`src/rtl/sirene_ctrl.sv`:
```
// Siren burst controller: drives siren and hazard lights in ON/OFF bursts while
// the alarm is requested, with a silent cooldown after a full episode.
module sirene_ctrl #(
  parameter int unsigned ON_CYCLES  = 4,
  parameter int unsigned OFF_CYCLES = 2,
  parameter int unsigned MAX_BURSTS = 8,
  parameter int unsigned COOLDOWN   = 16
) (
  input  logic       clock,
  input  logic       reset,
  input  logic       alarme,
  input  logic       ignicao,
  output logic       sirene,
  output logic       pisca,
  output logic [3:0] bursts,
  output logic       busy
);

  localparam int unsigned PW = 8;
  localparam int unsigned BW = 4;

  // Phase counter loads "cycles - 1" so a phase exits when it reads zero.
  localparam logic [PW-1:0] ON_LOAD  = PW'(ON_CYCLES - 1);
  localparam logic [PW-1:0] OFF_LOAD = PW'(OFF_CYCLES - 1);
  localparam logic [PW-1:0] CD_LOAD  = PW'(COOLDOWN - 1);
  localparam logic [BW-1:0] MAX_B    = BW'(MAX_BURSTS);

  typedef enum logic [1:0] {
    ST_IDLE  = 2'd0,
    ST_ON    = 2'd1,
    ST_OFF   = 2'd2,
    ST_CDOWN = 2'd3
  } state_e;

  state_e        state_q, state_d;
  logic [PW-1:0] phase_q, phase_d;
  logic [BW-1:0] burst_q, burst_d;
  logic          sirene_q, sirene_d;
  logic          pisca_q, pisca_d;
  logic          busy_q, busy_d;

  always_ff @(posedge clock or negedge reset) begin
    if (!reset) begin
      state_q  <= ST_IDLE;
      phase_q  <= '0;
      burst_q  <= '0;
      sirene_q <= 1'b0;
      pisca_q  <= 1'b0;
      busy_q   <= 1'b0;
    end else begin
      state_q  <= state_d;
      phase_q  <= phase_d;
      burst_q  <= burst_d;
      sirene_q <= sirene_d;
      pisca_q  <= pisca_d;
      busy_q   <= busy_d;
    end
  end

  always_comb begin
    state_d = state_q;
    phase_d = phase_q;
    burst_d = burst_q;
    pisca_d = 1'b0;

    // Ignition disarms from any state and overrides every other transition.
    if (ignicao) begin
      state_d = ST_IDLE;
      phase_d = '0;
      burst_d = '0;
    end else begin
      case (state_q)
        ST_IDLE: begin
          if (alarme) begin
            state_d = ST_ON;
            phase_d = ON_LOAD;
            burst_d = BW'(1);
            pisca_d = 1'b1;
          end
        end
        ST_ON: begin
          if (phase_q == '0) begin
            if (burst_q == MAX_B) begin
              state_d = ST_CDOWN;
              phase_d = CD_LOAD;
            end else if (alarme) begin
              state_d = ST_OFF;
              phase_d = OFF_LOAD;
            end else begin
              state_d = ST_IDLE;
              phase_d = '0;
              burst_d = '0;
            end
          end else begin
            phase_d = phase_q - PW'(1);
            pisca_d = ~pisca_q;
          end
        end
        ST_OFF: begin
          if (phase_q == '0) begin
            if (alarme) begin
              state_d = ST_ON;
              phase_d = ON_LOAD;
              burst_d = burst_q + BW'(1);
              pisca_d = 1'b1;
            end else begin
              state_d = ST_IDLE;
              phase_d = '0;
              burst_d = '0;
            end
          end else begin
            phase_d = phase_q - PW'(1);
          end
        end
        ST_CDOWN: begin
          if (phase_q == '0) begin
            state_d = ST_IDLE;
            burst_d = '0;
          end else begin
            phase_d = phase_q - PW'(1);
          end
        end
        default: begin
          state_d = ST_IDLE;
          phase_d = '0;
          burst_d = '0;
        end
      endcase
    end

    sirene_d = (state_d == ST_ON);
    busy_d   = (state_d != ST_IDLE);
  end

  assign sirene = sirene_q;
  assign pisca  = pisca_q;
  assign bursts = burst_q;
  assign busy   = busy_q;

endmodule

```
`config.mk`:
```
export PLATFORM = ihp-sg13g2
export DESIGN_NAME = sirene_ctrl
export DESIGN_NICKNAME = d
export VERILOG_FILES = /design/src/rtl/sirene_ctrl.sv
export SDC_FILE = /design/constraint.sdc
export NUM_CORES = 1
export LEC_CHECK = 0
export BUFFER_PORTS_ARGS = -buffer_cell sg13g2_buf_1
export CAP_MARGIN = 20
export CORE_AREA = 20 20 83 86
export DETAILED_ROUTE_END_ITERATION = 10
export DIE_AREA = 0 0 103 106
export HOLD_SLACK_MARGIN = 0.02
export PLACE_DENSITY = 0.72
export SLEW_MARGIN = 20
export SYNTH_ARGS = -nofsm -noshare
export SYNTH_HDL_FRONTEND = slang
export SYNTH_SLANG_ARGS = --single-unit
```
`constraint.sdc`:
```
create_clock -name clock -period 1.05 [get_ports clock]
set_input_delay 0.2625 -clock clock [delete_from_list [all_inputs] [get_ports clock]]
set_output_delay 0.2625 -clock clock [all_outputs]
set_load 0.01 [all_outputs]
```
==> results of run 1 <==
[layer usage]
metal,part of all wire (%),vias to the layer above,wire [µm],track usage [%]
Metal1,-,605,-,-
Metal2,53,538,2270,15.8
Metal3,37,60,1600,7.74
Metal4,9.2,5,394,0.506
Metal5,0.93,-,40,0
[power groups by stage]
stage	clock (W)	combinational, W	sequential (W)
detailed placement	0	0.00111	0.00116
global placement	0	0.00108	0.00115
floorplan	0	0.000666	0.00117
finish	0.000261	0.00142	0.00114
CTS	0.000270	0.00116	0.00113
global route	0.000303	0.00154	0.00114
[state kept, by name, indices dropped and copies added (netlist names)]
register  cells
bursts        4
busy          1
phase_q       8
pisca         1
sirene        1
state_q       2
[per-stage QoR]
stage                     cells  hold WS [ps]  area, µm²
final                       190           318       2530
after global routing        190           312       2530
after CTS                   188           317       2410
after detailed placement    174           352       2300
after global placement      174           328       2300
after floorplan             133           281       1960
[what timing repair did]
| action | 4_1_cts | 5_1_grt |
|---|---|---|
| setup buffers | 6 | 2 |
| pin swaps | 4 | 16 |
| endpoints found under the setup margin | 8 | 17 |
| gates resized for setup | 2 | 19 |
[final timing paths]
check	slack (ps)	depth (start not counted)	to
setup / recovery	-20	5	bursts[0]$_DFFE_PN0P_
hold / removal	320	1	phase_q[3]$_DFFE_PN0P_
setup reg to reg	-20	5	bursts[0]$_DFFE_PN0P_
hold reg to reg	380	2	bursts[0]$_DFFE_PN0P_
max in group asynchronous	530	2	bursts[0]$_DFFE_PN0P_
min in group clock	380	2	bursts[0]$_DFFE_PN0P_
[kinds of logic after synthesis]
family                    synth area share, %
AOI/OAI and AO/OA                        20.0
and+or+nand+nor                          33.1
buffers and inverters                    2.60
muxes                                   0.928
xor gates and xnor gates                0.742
DFF                                      42.6
[synthesized netlist by cell type, types with 3 or more instances]
cell	n	share of area [%]
a21o_1	9	5.8
nor4_2	3	3.3
nor2b_1	3	1.4
nand4_1	4	2.2
nand3b_1	3	1.9
nand3_1	7	3.2
nand2b_1	7	3.2
dfrbpq_1	17	43
nand2_1	13	4.8
inv_1	4	1.1
nor4_1	3	1.7
nor3_1	7	3.2
o21ai_1	10	4.6
and2_1	3	1.4
nor2_1	8	3.0
buf_1	4	1.5
a21oi_1	15	7.0
or2_1	5	2.3
[final cells by class]
cell class	count	area (µm²)
fillers	181	1240
inverters	4	21.8
clock buffers	5	45.4
clock inverters	3	16.3
repair buffers	53	468
multi-input cells	108	1140
flip-flops and latches	17	838
==> flow_summary.toml, run 1 <==
[sta]
worst_slack_ps = -24.3
max_freq_ghz = 0.931
hold_viol = 0
drv_slew = 0
tns_ps = -74.5
clock_skew_ps = 8.77
relSlewSlack_pct = 92.2
drv_fanout = 0
timing.final.crit_share_pct = 102
rsz0062_at_grt = "yes"
finalCriticalPeriod_ps = 1070
finalSetupViolCount = 7
worstMarginPinSlew_ps = 195

[synthesis]
ys_types = 25
avgSynthCellArea_um2 = 14.7
syn_area_um2 = 1960
synthCells = 133
synth_seq_cells = 17
synthFlopType = "dfrbpq_1"
yosys_warnings = 1
synth_nets = 137
ys_seq_area_share_pct = 42.6

[place]
io_buffer_count = 10
place_congestion = 0.480
hpwl_um = 3140
post-place-ws_ps = -7.89

[cells_and_area]
drive_above_1_share_pct = 18.9
syn_to_final_growth_pct = 29.6
diodes = 0
layout_common_cells = "buf_1 (42), dfrbpq_1 (14), buf_2 (11)"
fin_util_pct = 67.2
nets = 193
final_common_cell = "buf_1"

[worst_setup_path]
startpoint = "phase_q[2]$_DFFE_PN0P_"
cp.arrival_ps = 1140
cpPeakStageDelay_ps = 210
path_buf_inv = 1
crit_path_max_fanout = 4
critPathLaunchType = "register"
cp_slowest_cell = "dfrbpq_2"
regToRegStartpoint = "phase_q[2]$_DFFE_PN0P_"
path_class = "register to register"
critPathCaptureType = "register"
crit_chain = "or3_1 > nor4_2 > buf_1 > and3_1 > a221oi_1"
cp_data_required_time_ps = 1110
cp_top_family = "simple AND/OR/NAND/NOR gates"

[route]
detail_route.iter0.violations = 173
dr.pass1.iters = 4
routed_via_density = 6.36
wl_um = 4310
drcViolationCount = 0
num_vias = 1208
postRouteAntennaNets = 0
wire_per_inst_um = 22.7

[flow_run]
max_cap_viol_count = 0

[global_route]
overflow = 0
grt_pass1_vias = 1147
antenna_found_initial = 0
grt_max_degree = 9
grt_usage_pct = 5.67
grt_pass1_wl_um = 6800

[outcome]
violations = "setup timing"
status = "finished, violations left"

[clock_network]
cts-root-buf = "buf_2"
h-tree-depth = 2
cts.clk_slew.worst_paths_ps = 60
clk_latency_ps = 200
hold_buffers = 0
clockBufferDepth = 2
cts_sinks = 17
numCtsBuffers = 5
cts_tree = "done"

[pwr]
max-vdd-ir-drop_v = 0.00941
power.switching_w = 0.000976
power_frac_comb_pct = 50.4
p_int_w = 0.00185
seq_power_share_pct = 40.3
powerDensity_nw_per_um2 = 1110
finalPower_w = 0.00282
pwr-share-clk_pct = 9.2
cellLeakagePower_nw = 93.7
sw_frac_of_total_pct = 34.6

[floorplanning]
die_w_um = 103
pin_count = 11
start_util_pct = 51.8
die_area_um2 = 10900
nWellTaps = 0
core.rowCount = 16
core_area_um2 = 3770
die_h_um = 106

[min_path]
min_path_type = "primary input to asynchronous set/reset pin"
No activity file was read; power rests on OpenSTA's default activity.
==> run 2: changes to the inputs <==
- REMOVE_ABC_BUFFERS: not set -> 1
==> flow_summary.toml, run 2 (synthesis results as in run 1) <==
[outcome]
status = "finished, violations left"
violations = "setup timing"

[floorplanning]
start_util_pct = 51.8
pin_count = 11
core_area_um2 = 3770
die_area_um2 = 10900
core.rowCount = 16
nWellTaps = 0
die_h_um = 106
die_w_um = 103

[sta]
worstMarginPinSlew_ps = 201
rsz0062_at_grt = "yes"
max_freq_ghz = 0.940
timing.final.crit_share_pct = 101
hold_viol = 0
drv_fanout = 0
clock_skew_ps = 13.7
finalCriticalPeriod_ps = 1060
drv_slew = 0
finalSetupViolCount = 4
relSlewSlack_pct = 92.0
worst_slack_ps = -13.9

[min_path]
min_path_type = "primary input to asynchronous set/reset pin"

[global_route]
antenna_found_initial = 0
grt_pass1_vias = 1185
grt_usage_pct = 6.07
overflow = 0
grt_max_degree = 9
grt_pass1_wl_um = 7150

[cells_and_area]
syn_to_final_growth_pct = 33.7
layout_common_cells = "buf_1 (49), dfrbpq_1 (14), buf_2 (12), o21ai_1 (10)"
fin_util_pct = 69.3
nets = 201
drive_above_1_share_pct = 23.2
nFillCells = 201
final_common_cell = "buf_1"
largest_reg_flops = 8
diodes = 0
regMostFlops = "phase_q"

[pwr]
max-vdd-ir-drop_v = 0.0103
powerDensity_nw_per_um2 = 1110
finalPower_w = 0.00289
cellLeakagePower_nw = 85.3

[worst_setup_path]
regToRegStartpoint = "phase_q[2]$_DFFE_PN0P_"
cp_data_required_time_ps = 1120
r2r_end = "phase_q[4]$_DFFE_PN0P_"
crit_path_max_fanout = 5
cp.arrival_ps = 1140
rr_worst_depth = 7
critPathLaunchType = "register"
r2r_slack_ps = -10
critPathCaptureType = "register"
path_class = "register to register"

[route]
routed_via_density = 6.15
detail_route.iter0.violations = 103
dr_wl_metal3_um = 1680
drt-metal2-wl_um = 2570
num_vias = 1217
postRouteAntennaNets = 0
dr.pass1.iters = 4
drcViolationCount = 0
wl_um = 4480
wl_metal4_um = 234
wire_per_inst_um = 22.6

[flow_run]
max_cap_viol_count = 0

[place]
io_buffer_count = 10
hpwl_um = 3270
place_congestion = 0.482

[clock_network]
cts_sinks = 17
clk_latency_ps = 200
h-tree-depth = 2
cts_tree = "done"
clockBufferDepth = 2
cts.clk_slew.worst_paths_ps = 70
cts-root-buf = "buf_2"
numCtsBuffers = 5
[run 2: changes by cell type in the layout (fill, tap and decap cells not counted)]
| cell | delta |
|---|---|
| a21oi_2 | +3 |
| a21oi_1 | -3 |
| buf_2 | +1 |
| nor2b_2 | +2 |
| nor2b_1 | -2 |
| nand2_1 | -2 |
| nand2_2 | +2 |
| nor2_2 | +2 |
| buf_1 | +7 |
| buf_4 | +2 |
| nor2_1 | -2 |
| buf_8 | -2 |
[run 2: how the worst max path moves through the flow]
| stage | from | end | slack, ps | cells past startpoint |
|---|---|---|---|---|
| floorplan | state_q[0]$_DFF_PN0_ | bursts[1]$_DFFE_PN0P_ | -70 | 5 |
| global route | phase_q[1]$_DFFE_PN0P_ | bursts[3]$_DFFE_PN0P_ | -100 | 5 |
| global placement | alarme | bursts[3]$_DFFE_PN0P_ | 20 | 6 |
| finish | phase_q[2]$_DFFE_PN0P_ | phase_q[4]$_DFFE_PN0P_ | -10 | 7 |
| detailed placement | state_q[1]$_DFF_PN0_ | bursts[1]$_DFFE_PN0P_ | -30 | 5 |
| CTS | phase_q[0]$_DFFE_PN0P_ | phase_q[6]$_DFFE_PN0P_ | -20 | 6 |
[run 2: area by class of cell]
| type | count | area (µm²) | area share, % |
|---|---|---|---|
| multi-input cells | 108 | 1180 | 45.2 |
| flip-flops and latches | 17 | 838 | 32.1 |
| repair buffers | 61 | 510 | 19.5 |
| clock buffers | 5 | 45.4 | 1.73 |
| inverters | 4 | 21.8 | 0.833 |
| clock inverters | 3 | 16.3 | 0.625 |
[run 2: metrics by stage]
| stage | setup TNS [ps] | instance area [µm²] | setup WS (ps) | hold slack [ps] | instances |
|---|---|---|---|---|---|
| 3_5_place_dp | -128 | 2310 | -31.2 | 341 | 178 |
| 2_1_floorplan | -394 | 1930 | -68.7 | 279 | 129 |
| 5_1_grt | -880 | 2610 | -98.1 | 277 | 198 |
| 4_1_cts | -43.6 | 2440 | -19.2 | 294 | 192 |
| 3_3_place_gp | 0 | 2310 | 19.1 | 328 | 178 |
| 6_report | -26.5 | 2610 | -13.9 | 296 | 198 |
[run 2: critical path: stages, from the launching register on]
cell and delay (ps):
dfrbpq_2 210, buf_2 80, nor4_2 100, nand4_1 120, buf_4 120, a21oi_2 110
a21o_1 100, mux2_1 90
[run 2: per-layer routing]
| metal | vias to the layer above | GRT usage (%) | share of wire [%] |
|---|---|---|---|
| Metal4 | 0 | 0.230 | 5.2 |
| Metal1 | 624 | - | - |
| Metal5 | - | 0 | 0 |
| Metal3 | 39 | 8.00 | 37 |
| Metal2 | 554 | 17.6 | 57 |
[run 2: power breakdown]
part	switching, W	total [W]	internal [W]
clock	0.000154	0.000258	0.000103
combinational	0.000783	0.00148	0.000702
sequential	0.0000758	0.00115	0.00107
[run 2: repair_timing]
item	CTS	global route
pin swaps	5	18
endpoints found under the setup margin	8	17
hold buffers	0	0
setup buffers	6	6
gates resized for setup	7	26
==> run 3: changes to the inputs <==
- RECOVER_POWER: not set -> 100
- TNS_END_PERCENT: not set -> 50
==> flow_summary.toml, run 3 (synthesis results as in run 1) <==
[outcome]
status = "finished, violations left"
violations = "setup timing"

[place]
hpwl_um = 3270
placed_cells = 178
placed_cell_area_um2 = 2310
io_buffer_count = 10
place_congestion = 0.482

[worst_setup_path]
cpPeakStageDelay_ps = 210
critPathCaptureType = "register"
startpoint = "phase_q[2]$_DFFE_PN0P_"
path_buf_inv = 2
path_class = "register to register"
r2r_slack_ps = -20
crit_chain = "buf_2 > nor4_2 > nand4_1 > buf_4 > a21oi_2 > a21o_1 > mux2_1"
critPathLaunchType = "register"
cp_slowest_cell = "dfrbpq_2"
crit_path_max_fanout = 5
cp_data_required_time_ps = 1120
cp_top_family = "simple AND/OR/NAND/NOR gates"
regToRegStartpoint = "phase_q[2]$_DFFE_PN0P_"
cp.arrival_ps = 1140

[floorplanning]
nWellTaps = 0
die_area_um2 = 10900
core_area_um2 = 3770
die_w_um = 103
pin_count = 11
die_h_um = 106
start_util_pct = 51.8
core.rowCount = 16

[pwr]
powerDensity_nw_per_um2 = 1100
max-vdd-ir-drop_v = 0.0195
cellLeakagePower_nw = 85.7
finalPower_w = 0.00287

[cells_and_area]
layout_common_cells = "buf_1 (50), dfrbpq_1 (14), buf_2 (11), o21ai_1 (10)"
final_cells = 198
regMostFlops = "phase_q"
fin_util_pct = 68.8
final_area_um2 = 2590
nets = 201
final_common_cell = "buf_1"
largest_reg_flops = 8
drive_above_1_share_pct = 21.2
syn_to_final_growth_pct = 32.7
diodes = 0

[sta]
timing.hold.ws_ps = 292
relSlewSlack_pct = 88.6
drv_fanout = 0
max_freq_ghz = 0.937
drv_slew = 0
worst_slack_ps = -17.1
rsz0062_at_grt = "yes"
clock_skew_ps = 13.7
finalCriticalPeriod_ps = 1070
worstMarginPinSlew_ps = 286
timing.final.crit_share_pct = 102
hold_viol = 0
finalSetupViolCount = 4

[global_route]
grt_max_degree = 9
grt_usage_pct = 6.07
grt_pass1_vias = 1185
overflow = 0
antenna_found_initial = 0
grt_pass1_wl_um = 7150

[clock_network]
clockBufferDepth = 2
cts.clk_slew.worst_paths_ps = 70
h-tree-depth = 2
hold_buffers = 0
cts_sinks = 17
numCtsBuffers = 5
cts-root-buf = "buf_2"
clk_latency_ps = 200
cts_tree = "done"

[route]
num_vias = 1218
routed_via_density = 6.15
wl_um = 4460
drt-metal2-wl_um = 2620
dr.pass1.iters = 4
detail_route.iter0.violations = 107
wire_per_inst_um = 22.5
drcViolationCount = 0
postRouteAntennaNets = 0
dr_wl_metal3_um = 1670
wl_metal4_um = 168

[flow_run]
max_cap_viol_count = 0

[min_path]
min_path_type = "primary input to asynchronous set/reset pin"
run 3: worst register-to-register path, delay by kind of cell, from the launching register on:
family	cells	stage delay, ps
simple gates	2	220
compound gates	2	210
flops	1	210
buf+inv	2	200
mux	1	90
run 3: routing by layer:
layer	share of wire, %	up-vias	GRT usage (%)
Metal1	-	622	-
Metal5	0	-	0
Metal2	59	562	17.6
Metal3	37	34	8.00
Metal4	3.8	0	0.230
run 3: final timing paths:
kind                                          end  cells after the start
setup / recovery           phase_q[4]$_DFFE_PN0P_                      7
setup reg to reg           phase_q[4]$_DFFE_PN0P_                      7
hold reg to reg            phase_q[7]$_DFFE_PN0P_                      3
max in group asynchronous          busy$_DFF_PN0_                      2
min in group clock         phase_q[7]$_DFFE_PN0P_                      3
hold / removal             phase_q[7]$_DFFE_PN0P_                      1
run 3: area by class of cell:
type / instances / area, µm²
repair buffers: 61 / 508
multi-input cells: 108 / 1160
inverters: 4 / 21.8
flip-flops and latches: 17 / 838
clock inverters: 3 / 16.3
fillers: 205 / 1180
clock buffers: 5 / 45.4
run 3: repair_timing:
item | in CTS | in global routing
setup buffers | 6 | 6
endpoints found under the hold margin | 0 | 0
pin swaps | 5 | 16
endpoints found under the setup margin | 8 | 17
resized for setup | 7 | 23
run 3: stage by stage:
step                worst slack, ps  setup TNS (ps)
global placement               19.1               0
CTS                           -19.2           -43.6
global route                  -98.1            -879
finish                        -17.1           -36.1
detailed placement            -31.2            -128
floorplan                     -68.7            -394
run 3: power by group:
group	internal (W)	switching, W	total (W)
clock	0.000103	0.000154	0.000257
sequential	0.00107	0.0000763	0.00115
combinational	0.000694	0.000766	0.00146
